[src/rtl/l2_arbiter.sv]
// Round-robin arbiter that shares the single L2 slave port between the L1 I-cache and D-cache.
// The winner's command is registered onto the L2 port; ack is routed back combinationally.
module l2_arbiter (
  input  logic         clk,
  input  logic         rst_n,
  input  logic         i_stb,
  input  logic         i_cyc,
  input  logic         i_we,
  input  logic [11:0]  i_adr,
  input  logic [127:0] i_dat_m,
  input  logic [15:0]  i_sel,
  output logic         i_ack,
  output logic [127:0] i_dat_s,
  input  logic         d_stb,
  input  logic         d_cyc,
  input  logic         d_we,
  input  logic [11:0]  d_adr,
  input  logic [127:0] d_dat_m,
  input  logic [15:0]  d_sel,
  output logic         d_ack,
  output logic [127:0] d_dat_s,
  output logic         m_stb,
  output logic         m_cyc,
  output logic         m_we,
  output logic [11:0]  m_adr,
  output logic [127:0] m_dat_m,
  output logic [15:0]  m_sel,
  input  logic         m_ack,
  input  logic [127:0] m_dat_s
);

  typedef enum logic [1:0] {
    IDLE    = 2'd0,
    GRANT_I = 2'd1,
    GRANT_D = 2'd2,
    RELEASE = 2'd3
  } state_t;

  state_t state, state_next;
  logic   last_grant;
  logic   i_pend, d_pend;
  logic   take_i, take_d, done;
  logic   active;

  assign i_pend = i_stb & i_cyc;
  assign d_pend = d_stb & d_cyc;

  // last_grant = 1 means D was served last, so I wins a tie.
  always_comb begin
    state_next = state;
    take_i     = 1'b0;
    take_d     = 1'b0;
    done       = 1'b0;
    case (state)
      IDLE: begin
        if (i_pend && (!d_pend || last_grant)) begin
          take_i     = 1'b1;
          state_next = GRANT_I;
        end else if (d_pend) begin
          take_d     = 1'b1;
          state_next = GRANT_D;
        end
      end
      GRANT_I, GRANT_D: begin
        if (m_ack) begin
          done       = 1'b1;
          state_next = RELEASE;
        end
      end
      RELEASE: state_next = IDLE;
      default: state_next = IDLE;
    endcase
  end

  always_ff @(posedge clk or negedge rst_n) begin
    if (!rst_n) state <= IDLE;
    else        state <= state_next;
  end

  always_ff @(posedge clk or negedge rst_n) begin
    if (!rst_n) begin
      active     <= 1'b0;
      last_grant <= 1'b1;
      m_we       <= 1'b0;
      m_adr      <= 12'h000;
      m_dat_m    <= 128'h0;
      m_sel      <= 16'h0000;
    end else if (take_i) begin
      active     <= 1'b1;
      last_grant <= 1'b0;
      m_we       <= i_we;
      m_adr      <= i_adr;
      m_dat_m    <= i_dat_m;
      m_sel      <= i_sel;
    end else if (take_d) begin
      active     <= 1'b1;
      last_grant <= 1'b1;
      m_we       <= d_we;
      m_adr      <= d_adr;
      m_dat_m    <= d_dat_m;
      m_sel      <= d_sel;
    end else if (done) begin
      active     <= 1'b0;
    end
  end

  assign m_stb = active;
  assign m_cyc = active;

  // Acks are gated by the grant state, so spurious L2 acks in IDLE/RELEASE go nowhere.
  assign i_ack   = (state == GRANT_I) & m_ack;
  assign d_ack   = (state == GRANT_D) & m_ack;
  assign i_dat_s = m_dat_s;
  assign d_dat_s = m_dat_s;

endmodule

[config.mk]
export PLATFORM = asap7
export DESIGN_NAME = l2_arbiter
export DESIGN_NICKNAME = d
export VERILOG_FILES = /design/src/rtl/l2_arbiter.sv
export SDC_FILE = /design/constraint.sdc
export NUM_CORES = 1
export LEC_CHECK = 0
export ABC_AREA = 1
export BUFFER_PORTS_ARGS = -buffer_cell BUFx2_ASAP7_75t_R
export CAP_MARGIN = 15
export CORE_AREA = 1.2 1.2 28.4 28.6
export CORNER = BC
export DETAILED_ROUTE_END_ITERATION = 8
export DIE_AREA = 0 0 29.6 29.8
export HOLD_SLACK_MARGIN = 2.0
export MAX_ROUTING_LAYER = M5
export PLACE_DENSITY = 0.5
export SETUP_SLACK_MARGIN = 2.0
export SYNTH_ARGS = -nofsm -noshare
export SYNTH_HDL_FRONTEND = slang
export SYNTH_SLANG_ARGS = --single-unit
[constraint.sdc]
# times in ps, capacitances in fF
create_clock -name clk -period 270 [get_ports clk]
set_clock_uncertainty 15 [all_clocks]
set_input_delay 13.5 -clock clk [delete_from_list [all_inputs] [get_ports clk]]
set_output_delay 13.5 -clock clk [all_outputs]
set_load 1 [all_outputs]
After elaboration in Yosys (flattened, before gate mapping)
Index checks and enable logic that the tools add are counted.
{"block": "word_totals", "word_cells": 48, "output_inout_bits": 417, "ff_bits": 161}
{"block": "op_classes", "n_eq_ne": 5, "n_mux": 24, "bitwise_logic": 4, "n_reduce_logical": 8}
{"operator": "128-bit two-way mux", "count": 2}
{"operator": "16-bit two-way mux", "count": 2}
{"operator": "12-bit two-way mux", "count": 2}
{"operator": "1-bit two-way mux", "count": 14}
{"operator": "2-bit two-way mux", "count": 3}
{"operator": "2-bit case mux with 3 select lines", "count": 1}
{"operator": "1-bit AND", "count": 4}
{"operator": "2-bit == test, second input constant", "count": 2}
{"operator": "3-bit inequality test, second input constant", "count": 1}
{"operator": "3-bit nonzero test", "count": 1}
{"operator": "2-bit by 1-bit == test with 1-bit output, second input constant", "count": 1}
{"operator": "2-bit logical NOT", "count": 1}
{"operator": "2-bit inequality test, second input constant", "count": 1}
{"operator": "2-bit AND reduction", "count": 1}
{"operator": "2-bit nonzero test", "count": 1}
{"operator": "2-bit OR reduction", "count": 1}
{"operator": "1-bit logical AND", "count": 1}
{"operator": "1-bit logical NOT", "count": 1}
{"operator": "1-bit logical OR", "count": 1}

Depth between registers and ports, before layout
Gate-level depths: netlist (run 1).
{"block": "depth", "word_depth": 8, "depth_mapped": 7}

Worst setup path before layout (run 1)
OpenSTA, ideal clock, no wires.
{"block": "synth_timing", "kind": "register -> register", "startpoint": "register state[1]", "endpoint": "register m_dat_m[100]", "path_stages_with_launch": 8, "slack_ps": 48.5, "setup_ps": 15.1, "required_time_ps": 239.9, "synth_period_minus_slack_ps": 221.5, "arrival_time_ps": 191.4, "path_cell_list": "DFFASRHQNx1 -> NAND2x2 -> NOR2x2 -> NAND2x1 -> BUFx2 -> BUFx2 -> AOI21x1 -> AOI21x1"}
{"block": "synth_via", "elab_chain_len": 3, "word_cells_on_any_way": 5}
{"item": "from (decl)", "line_no": "39", "text": "state_t state, state_next;"}
{"item": "from (signal assigned)", "line_no": "77", "text": "else state <= state_next;"}
{"item": "2-bit logical NOT (*)", "line_no": "54", "text": "case (state)"}
{"item": "1-bit two-way mux", "line_no": "54"}
{"item": "128-bit two-way mux / 2-bit nonzero test (equally long branches)"}
{"item": "to (signal assigned)", "line_no": "93", "text": "m_dat_m <= i_dat_m;"}
{"item": "to (signal assigned)", "line_no": "100", "text": "m_dat_m <= d_dat_m;"}
{"item": "to (decl)", "line_no": "26", "text": "output logic [127:0] m_dat_m,"}
Every way passes the cells marked *; elsewhere a longest branch is shown, timed or not.
A chain may end at the register's enable or synchronous reset.

Final worst setup path (run 1)
{"block": "layout_timing", "startpoint": "register state[1]", "endpoint": "register m_dat_m[113]"}
The elaborated chain is that of the path after synthesis.

==> results of run 1 <==
[routing by layer]
| metal | vias to the layer above | global-route usage (%) | routed length, um |
|---|---|---|---|
| M2 | 8898 | 16.7 | 2140 |
| M1 | 6289 | - | - |
| M4 | 648 | 3.83 | 763 |
| M6 | 0 | - | 0 |
| M7 | - | - | 0 |
| M3 | 1116 | 12.9 | 2630 |
| M5 | 0 | 2.99 | 375 |
[timing repair]
action                                 in CTS  in global routing
setup endpoints to repair                   0                  0
endpoints found under the hold margin     322                161
hold buffers                              396                473
[where the power goes]
part | internal, mW | switching (mW) | total (mW)
clock network | 0.623 | 0.459 | 1.08
registers | 1.63 | 0.145 | 1.77
logic | 1.60 | 1.92 | 3.52
[worst max-delay path: stages (launching register included)]
cell,delay [ps]
DFFASRHQNx1_ASAP7_75t_R,60
NAND2x2_ASAP7_75t_R,25
NOR2x2_ASAP7_75t_R,16
NAND2x2_ASAP7_75t_R,12
BUFx6f_ASAP7_75t_R,17
BUFx3_ASAP7_75t_R,32
AOI21x1_ASAP7_75t_R,12
BUFx2_ASAP7_75t_R,17
AOI21x1_ASAP7_75t_R,8
BUFx2_ASAP7_75t_R,14
[metrics by stage]
step	total power, mW	cells	utilization (%)
global placement	4.70	1934	27.7
floorplan	3.82	1478	-
finish	6.38	2835	37.4
detailed placement	4.71	1934	27.7
global route	6.65	2835	37.4
CTS	6.04	2362	32.7
[final cells by class]
class                   instances  area [um^2]
flip-flops and latches        161         61.0
repair buffers               1416          106
clock inverters                13         1.85
multi-input cells             651         78.2
inverters                     163         7.13
well taps                     251         7.32
tie cells                     161         7.04
fillers                      3509          458
clock buffers                  19         5.55
[flip-flops by register name (all words and copies together) (netlist names)]
name	cells
last_grant	1
m_adr	12
m_cyc	1
m_dat_m	128
m_sel	16
m_we	1
state	2
[synthesized netlist by cell type, drive strengths merged]
cell	count	share of area, %
TIEHI	1	0.026
DFFASRHQN	161	36
INV	163	4.2
AOI21	317	22
AO21	2	0.10
NOR2	158	8.1
AND3	2	0.10
XOR2	1	0.094
NAND2	5	0.29
NAND3	158	15
AND2	1	0.051
BUF	342	15
OR3	2	0.10
OAI21	4	0.27
OA21	1	0.060
[how the worst max path moves through the flow]
stage | start | to | slack, ps
after CTS | state[1] | m_dat_m[113] | 25
after global routing | state[1] | m_dat_m[113] | 3
final | state[1] | m_dat_m[113] | 12
after floorplan | state[1] | m_dat_m[100] | 49
after detailed placement | state[1] | m_sel[8] | 37
after global placement | state[1] | m_sel[8] | 39
[cells by family (layout without fill, tap and decap cells)]
group,Yosys count,after routing
flops,161,161
simple gates,326,326
buf+inv,505,1611
other cells,1,161
xor+xnor,1,1
compound gates,324,324
==> impl_metrics.py, run 1 <==
metrics = {
    "route": {
        "initialDrtViolationCount": 180,
        "vias_per_cell": 5.98,
        "avgRoutedWirePerCell_um": 2.08,
        "route.detailed.drc": 0,
        "dr.pass1.iters": 4,
        "totalWireLength_um": 5910,
        "via_count": 16951,
        "ant_nets": 0,
    },
    "yosys": {
        "syn-instance-count": 1318,
        "yosysSeqAreaShare_pct": 35.6,
        "synthesis.yosys.warnings": 1,
        "synth_xor_xnor_area_share_pct": 0.0936,
        "synth_simple_gate_area_share_pct": 23.4,
        "synth_area_per_cell_um2": 0.130,
        "yosys_register_bits": 161,
        "synth_adder_area_share_pct": 0,
        "combinational_family_with_the_most_area_after_synthesis": "simple AND/OR/NAND/NOR gates",
        "synthDistinctLibCells": 18,
        "synth-compound-area-share_pct": 22.0,
        "synthesis.area_um2": 171,
    },
    "grt": {
        "grt_pass1_vias": 14201,
        "grt_first_pass_wirelength_um": 8120,
        "largest_net_degree_at_the_start_of_global_routing": 39,
        "gr-usage-all-layers_pct": 9.56,
        "grt.overflow.total": 0,
    },
    "hold_path": {
        "hold_path.startpoint": "i_dat_m[51]",
        "hold_end": "m_dat_m[51]",
        "min_path_type": "in2reg",
        "hold_depth": 3,
    },
    "timing": {
        "slew_headroom_pct": 72.0,
        "hold_viol": 155,
        "finalSetupViolations": 0,
        "hold-worst-slack_ps": -44.4,
        "setup_slack_ps": 11.5,
        "achievable-frequency_ghz": 3.87,
        "report.final.slew_viol_count": 0,
        "timing.final.crit_share_pct": 95.7,
        "final.setup.tns_ps": 0,
        "fin_crit_ps": 258,
        "rsz_0062_raised_after_global_routing": "false",
        "max_slew.worst_pin.slew_ps": 89.6,
    },
    "status": {
        "outcome": "complete, but fails checks",
        "violated_checks": "hold timing",
    },
    "setup_path": {
        "critical_path_arrival_ps": 290,
        "critical_path_class": "reg2reg",
        "setup.worst_path.start_class": "flop",
        "reg2reg_to": "m_dat_m[113]",
        "cp_data_required_time_ps": 302,
        "regToRegStartpoint": "state[1]",
        "critical_path.max_fanout": 23,
        "reg2reg_setup_slack_ps": 12,
        "ff2ff_path_depth": 9,
        "end_kind": "flop",
    },
    "layout": {
        "final_net_count": 3020,
        "leading_cell_types_in_the_layout_fill_and_taps_excluded": "BUFx2_ASAP7_75t_R (1,350), AOI21x1_ASAP7_75t_R (317), INVx1_ASAP7_75t_R (163)",
        "layout-area-overhead-vs-synth_pct": 59.8,
        "final_common_cell": "BUFx2_ASAP7_75t_R",
        "drive_above_1_share_pct": 56.3,
        "stdcell_area_um2": 274,
        "antenna-diode-count": 0,
    },
    "die": {
        "start_util_pct": 23.4,
        "die_h_um": 29.8,
        "floorplan_die_area_um2": 882,
        "fp.coreArea_um2": 732,
        "die_w_um": 29.6,
        "io-pin-count": 866,
        "fp-row-count": 100,
    },
    "power": {
        "powerDensity_nw_per_um2": 23300,
        "cellLeakagePower_nw": 151,
        "vdd_ir_drop_max_mv": 7.96,
    },
    "clocking": {
        "cts_max_level": 4,
        "cts-resized-gates": 0,
        "cts-buffers-inserted": 17,
        "clk-insertion-delay-late_ps": 63,
        "tritoncts_clock_tree": "done",
        "cts_post_setup_buffers_inserted": 0,
        "clock_sinks": 161,
        "clk_transition_reported_paths_ps": 11,
        "max-clock-path-buffers": 2,
        "master_cell_of_the_clock_root_buffer": "BUFx8_ASAP7_75t_R",
    },
    "placed_design": {
        "pre_cts_ws_ps": 36.9,
        "portBuffers": 481,
        "globalplace.congestion": 0.596,
        "postPlaceCellArea_um2": 203,
        "half_perimeter_wire_length_after_placement_um": 4130,
    },
    "run": {
        "cap_viol_max_count": 0,
    },
}
(Power assumes the default switching activity.)
==> run 2, diff against run 1 <==
--- a/config.mk
+++ b/config.mk
@@ -13,8 +13,6 @@
 export DETAILED_ROUTE_END_ITERATION = 8
 export DIE_AREA = 0 0 29.6 29.8
 export HOLD_SLACK_MARGIN = 2.0
-export MAX_ROUTING_LAYER = M5
-export PLACE_DENSITY = 0.5
 export SETUP_SLACK_MARGIN = 2.0
 export SYNTH_ARGS = -nofsm -noshare
 export SYNTH_HDL_FRONTEND = slang
==> impl_metrics.py, run 2 (synthesis results as in run 1) <==
metrics = {
    "power": {
        "vdd_ir_drop_max_mv": 7.62,
        "powerDensity_nw_per_um2": 23500,
        "cellLeakagePower_nw": 150,
    },
    "placed_design": {
        "half_perimeter_wire_length_after_placement_um": 4300,
        "portBuffers": 481,
        "placedCellCount": 1930,
        "globalplace.congestion": 0.558,
    },
    "clocking": {
        "tritoncts_clock_tree": "done",
        "cts-resized-gates": 0,
        "clk_transition_reported_paths_ps": 13,
        "max-clock-path-buffers": 2,
        "master_cell_of_the_clock_root_buffer": "BUFx8_ASAP7_75t_R",
        "cts_max_level": 4,
        "clk-insertion-delay-late_ps": 63,
        "clock_sinks": 161,
        "cts-buffers-inserted": 17,
    },
    "layout": {
        "multi_input_area_um2": 78.2,
        "fillerInstances": 3075,
        "drive_above_1_share_pct": 56.2,
        "area.sequential_um2": 61.0,
        "layout-area-overhead-vs-synth_pct": 59.0,
        "antenna-diode-count": 0,
        "regMostFlops": "m_dat_m",
        "largest_reg_flops": 128,
        "post_layout_nonfiller_instances": 2828,
        "top_flop_regs": "m_dat_m: 128 flops, m_sel: 16 flops, m_adr: 12 flops",
        "final_net_count": 3013,
        "leading_cell_types_in_the_layout_fill_and_taps_excluded": "BUFx2_ASAP7_75t_R (1,351), AOI21x1_ASAP7_75t_R (317), INVx1_ASAP7_75t_R (163)",
        "final_common_cell": "BUFx2_ASAP7_75t_R",
    },
    "grt": {
        "largest_net_degree_at_the_start_of_global_routing": 34,
        "grt.overflow.total": 0,
        "grt_pass1_vias": 14382,
        "gr-usage-all-layers_pct": 7.72,
        "grt_first_pass_wirelength_um": 8450,
    },
    "setup_path": {
        "cp_data_required_time_ps": 302,
        "path_delay_family": "buffers and inverters",
        "critical_path_arrival_ps": 296,
        "reg2reg_to": "m_sel[11]",
        "regToRegStartpoint": "state[1]",
        "path_cells": "NAND2x2, INVx1, OAI21x1, BUFx6f, BUFx6f, AOI21x1, BUFx2, AOI21x1, BUFx2",
        "critPathMaxStageDelay_ps": 60,
        "setup.worst_path.start_class": "flop",
        "critical_path_class": "reg2reg",
        "critPathBufInv": 5,
        "critical_path.max_fanout": 24,
        "reg2reg_setup_slack_ps": 7,
        "cp-startpoint": "state[1]",
        "end_kind": "flop",
        "ff2ff_path_depth": 9,
        "worst_path_max_delay_cell": "DFFASRHQNx1_ASAP7_75t_R",
    },
    "route": {
        "dr.pass1.iters": 4,
        "via_count": 17458,
        "ant_nets": 0,
        "totalWireLength_um": 6400,
        "avgRoutedWirePerCell_um": 2.26,
        "initialDrtViolationCount": 140,
        "vias_per_cell": 6.17,
        "route.detailed.drc": 0,
    },
    "die": {
        "io-pin-count": 866,
        "floorplan_die_area_um2": 882,
        "fp-row-count": 100,
        "start_util_pct": 23.4,
        "die_w_um": 29.6,
        "die_h_um": 29.8,
        "fp.coreArea_um2": 732,
    },
    "hold_path": {
        "min_path_type": "in2reg",
        "hold_depth": 3,
        "hold_end": "m_dat_m[122]",
        "hold_path.startpoint": "i_dat_m[122]",
    },
    "timing": {
        "max_slew.worst_pin.slew_ps": 122,
        "fin_crit_ps": 263,
        "finalSetupViolations": 0,
        "achievable-frequency_ghz": 3.80,
        "timing.final.crit_share_pct": 97.6,
        "report.final.slew_viol_count": 0,
        "slew_headroom_pct": 61.9,
        "hold_viol": 155,
        "hold-worst-slack_ps": -45.6,
    },
    "run": {
        "cap_viol_max_count": 0,
    },
    "status": {
        "violated_checks": "hold timing",
        "outcome": "complete, but fails checks",
    },
}
-- run 2: cell count changes in the layout (fill, tap and decap cells not counted) --
cell and delta:
INVx5_ASAP7_75t_R -1, BUFx2_ASAP7_75t_R +1, BUFx6f_ASAP7_75t_R -3, INVx4_ASAP7_75t_R -5, CKINVDCx5p33_ASAP7_75t_R -3, BUFx3_ASAP7_75t_R -1
INVx3_ASAP7_75t_R +4, BUFx12_ASAP7_75t_R +1
-- run 2: metrics by stage --
| step | utilization [%] | cell area [um^2] | setup slack (ps) | setup TNS [ps] | power (mW) |
|---|---|---|---|---|---|
| after floorplan | - | 178 | 48.5 | 0 | 3.82 |
| after global placement | 27.7 | 202 | 41.9 | 0 | 4.69 |
| after detailed placement | 27.7 | 202 | 36.6 | 0 | 4.71 |
| after CTS | 32.5 | 238 | 23.1 | 0 | 6.02 |
| after global routing | 37.2 | 272 | -0.343 | -0.343 | 6.66 |
| final | 37.2 | 272 | 6.54 | 0 | 6.41 |
-- run 2: power breakdown --
part           internal (mW)  leakage (nW)  switching [mW]  total, mW
Clock                  0.650          6.43           0.433       1.08
Combinational           1.59           124            1.96       3.55
Sequential              1.63          19.7           0.149       1.78
-- run 2: cell type report --
class | instances | area share, %
clock buffers | 24 | 2.23
clock inverters | 8 | 0.236
inverters | 163 | 2.62
multi-input cells | 651 | 28.7
flip-flops and latches | 161 | 22.4
well taps | 251 | 2.69
tie cells | 161 | 2.59
repair buffers | 1409 | 38.5
-- run 2: routing by layer --
layer	global-route usage [%]	wire [um]
M2	16.9	2070
M3	13.8	2930
M4	4.16	975
M5	2.54	326
M6	1.40	108
M7	0	1
-- run 2: timing repair --
item	4_1_cts	5_1_grt
hold buffers	393	473
setup buffers	0	0
endpoints found under the hold margin	298	160
-- run 2: worst reg2reg max path, stage by stage (launching register included) --
cell	delay (ps)
DFFASRHQNx1_ASAP7_75t_R	60
NAND2x2_ASAP7_75t_R	27
INVx1_ASAP7_75t_R	13
OAI21x1_ASAP7_75t_R	10
BUFx6f_ASAP7_75t_R	21
BUFx6f_ASAP7_75t_R	42
AOI21x1_ASAP7_75t_R	23
BUFx2_ASAP7_75t_R	16
AOI21x1_ASAP7_75t_R	8
BUFx2_ASAP7_75t_R	14
-- run 2: worst max-delay path by stage --
| stage | endpoint | slack (ps) | cells after the start |
|---|---|---|---|
| 2_1_floorplan | m_dat_m[100] | 49 | 7 |
| 3_3_place_gp | m_adr[10] | 42 | 6 |
| 3_5_place_dp | m_adr[10] | 37 | 6 |
| 4_1_cts | m_dat_m[78] | 23 | 8 |
| 5_1_grt | m_sel[11] | -0.3 | 9 |
| 6_report | m_sel[11] | 7 | 9 |
==> run 3, diff against run 2 <==
--- a/config.mk
+++ b/config.mk
@@ -6,12 +6,12 @@
 export NUM_CORES = 1
 export LEC_CHECK = 0
 export ABC_AREA = 1
-export BUFFER_PORTS_ARGS = -buffer_cell BUFx2_ASAP7_75t_R
+export BUFFER_PORTS_ARGS = -buffer_cell BUFx4_ASAP7_75t_R
 export CAP_MARGIN = 15
-export CORE_AREA = 1.2 1.2 28.4 28.6
+export CORE_AREA = 1 1 29 29.2
 export CORNER = BC
 export DETAILED_ROUTE_END_ITERATION = 8
-export DIE_AREA = 0 0 29.6 29.8
+export DIE_AREA = 0 0 30 30.2
 export HOLD_SLACK_MARGIN = 2.0
 export SETUP_SLACK_MARGIN = 2.0
 export SYNTH_ARGS = -nofsm -noshare
==> impl_metrics.py, run 3 (synthesis results as in run 1) <==
metrics = {
    "power": {
        "vdd_ir_drop_max_mv": 7.87,
        "power.combinational.fraction_pct": 58.2,
        "powerDensity_nw_per_um2": 24000,
        "p_int_mw": 4.35,
        "clk_network_pwr_share_pct": 16.4,
        "net-switching-power_mw": 2.58,
        "switching_share_of_total_power_pct": 37.2,
        "cellLeakagePower_nw": 169,
        "seq_power_share_pct": 25.4,
    },
    "die": {
        "floorplan_die_area_um2": 906,
        "fp.coreArea_um2": 785,
        "die_w_um": 30,
        "io-pin-count": 866,
        "fp-row-count": 104,
        "start_util_pct": 21.8,
        "die_h_um": 30.2,
    },
    "route": {
        "totalWireLength_um": 6170,
        "vias_per_cell": 6.06,
        "route.detailed.drc": 0,
        "dr.pass1.iters": 4,
        "avgRoutedWirePerCell_um": 2.16,
        "ant_nets": 0,
        "via_count": 17269,
        "initialDrtViolationCount": 217,
    },
    "grt": {
        "grt.overflow.total": 0,
        "grt_first_pass_wirelength_um": 8240,
        "gr-usage-all-layers_pct": 7.43,
        "largest_net_degree_at_the_start_of_global_routing": 43,
        "grt_pass1_vias": 14494,
    },
    "setup_path": {
        "critical_path_arrival_ps": 294,
        "critical_path.max_fanout": 42,
        "cp_data_required_time_ps": 302,
        "critical_path_class": "reg2reg",
        "end_kind": "flop",
        "reg2reg_setup_slack_ps": 9,
        "setup.worst_path.start_class": "flop",
    },
    "timing": {
        "achievable-frequency_ghz": 3.83,
        "final.setup.tns_ps": 0,
        "report.final.slew_viol_count": 0,
        "finalSetupViolations": 0,
        "hold_viol": 80,
        "timing.final.crit_share_pct": 96.8,
        "rsz_0062_raised_after_global_routing": "false",
        "fin_crit_ps": 261,
        "max_slew.worst_pin.slew_ps": 185,
        "setup_slack_ps": 8.77,
        "hold-worst-slack_ps": -40.4,
        "slew_headroom_pct": 42.2,
    },
    "placed_design": {
        "portBuffers": 481,
        "globalplace.congestion": 0.571,
        "placedCellCount": 1945,
        "pre_cts_ws_ps": 41.2,
        "half_perimeter_wire_length_after_placement_um": 4150,
    },
    "run": {
        "cap_viol_max_count": 0,
    },
    "layout": {
        "layout-area-overhead-vs-synth_pct": 68.7,
        "antenna-diode-count": 0,
        "drive_above_1_share_pct": 56.4,
        "largest_reg_flops": 128,
        "fillerInstances": 3421,
        "post_layout_nonfiller_instances": 2851,
        "regMostFlops": "m_dat_m",
        "top_flop_regs": "m_dat_m: 128 flops, m_sel: 16 flops, m_adr: 12 flops",
        "final_net_count": 3026,
        "final_core_area_utilization_pct": 36.8,
        "final_common_cell": "BUFx2_ASAP7_75t_R",
        "leading_cell_types_in_the_layout_fill_and_taps_excluded": "BUFx2_ASAP7_75t_R (874), BUFx4_ASAP7_75t_R (481), AOI21x1_ASAP7_75t_R (317)",
    },
    "clocking": {
        "cts-buffers-inserted": 17,
        "max-clock-path-buffers": 2,
        "clk-insertion-delay-late_ps": 63,
        "tritoncts_clock_tree": "done",
        "cts_max_level": 4,
        "clk_transition_reported_paths_ps": 13,
        "hold_buffer_count_at_cts": 397,
        "cts_post_setup_buffers_inserted": 0,
        "clock_sinks": 161,
        "cts-resized-gates": 0,
        "master_cell_of_the_clock_root_buffer": "BUFx8_ASAP7_75t_R",
    },
    "status": {
        "outcome": "complete, but fails checks",
        "violated_checks": "hold timing",
    },
    "hold_path": {
        "min_path_type": "in2reg",
    },
}
[run 3: cell types whose count changed in the layout (fill, tap and decap cells not counted), moves of 2 or more]
cell | previous run | this run
CKINVDCx5p33_ASAP7_75t_R | 0 | 2
BUFx2_ASAP7_75t_R | 1351 | 874
BUFx4_ASAP7_75t_R | 0 | 481
INVx3_ASAP7_75t_R | 6 | 1
INVx5_ASAP7_75t_R | 2 | 6
INVx4_ASAP7_75t_R | 0 | 2
BUFx6f_ASAP7_75t_R | 21 | 26
[run 3: power groups by stage]
stage                     combinational (mW)  clock, mW  sequential [mW]
after floorplan                         2.04          0             1.78
after global placement                  3.28          0             1.78
after detailed placement                3.30          0             1.79
after CTS                               3.56       1.16             1.77
after global routing                    4.22       1.19             1.78
final                                   4.04       1.14             1.77
[run 3: final timing paths]
kind / startpoint / endpoint / cells after the start
min in group asynchronous: rst_n / m_dat_m[23] / 6
worst max register to register: state[1] / m_dat_m[13] / 8
worst min register to register: m_dat_m[90] / m_dat_m[90] / 3
worst max-delay path: state[1] / m_dat_m[13] / 8
max in group asynchronous: rst_n / m_sel[3] / 7
worst min-delay path: i_dat_m[53] / m_dat_m[53] / 3
[run 3: final cells by class]
cell class	count	area (um^2)	share of cell area (%)
sequential	161	61.0	21.1
timing repair buffer	1422	120	41.6
tap	261	7.61	2.63
multi-input combinational	651	78.2	27.1
clock buffer	21	6.12	2.12
inverter	163	7.13	2.47
clock inverter	11	1.50	0.520
tie	161	7.04	2.44
[run 3: through the flow]
stage	cell area [um^2]	hold slack [ps]	total power, mW
detailed placement	218	12.0	5.09
global placement	218	11.9	5.07
global route	289	-44.1	7.20
finish	289	-40.4	6.94
CTS	254	-48.5	6.49
floorplan	178	-27.3	3.82
[run 3: critical path, stage by stage, from the launching register on]
cell and delay [ps]:
DFFASRHQNx1_ASAP7_75t_R 50, NAND2x2_ASAP7_75t_R 21, NOR2x2_ASAP7_75t_R 26, NAND2x2_ASAP7_75t_R 20, BUFx6f_ASAP7_75t_R 27, AOI21x1_ASAP7_75t_R 13
BUFx2_ASAP7_75t_R 18, AOI21x1_ASAP7_75t_R 8, BUFx2_ASAP7_75t_R 14
[run 3: layer usage]
layer	up-vias	track usage (%)	wire length, um
M7	-	0	2
M6	12	1.96	148
M3	1301	13.5	2830
M2	8934	16.1	2060
M4	502	3.59	790
M5	219	2.38	327
M1	6301	-	-
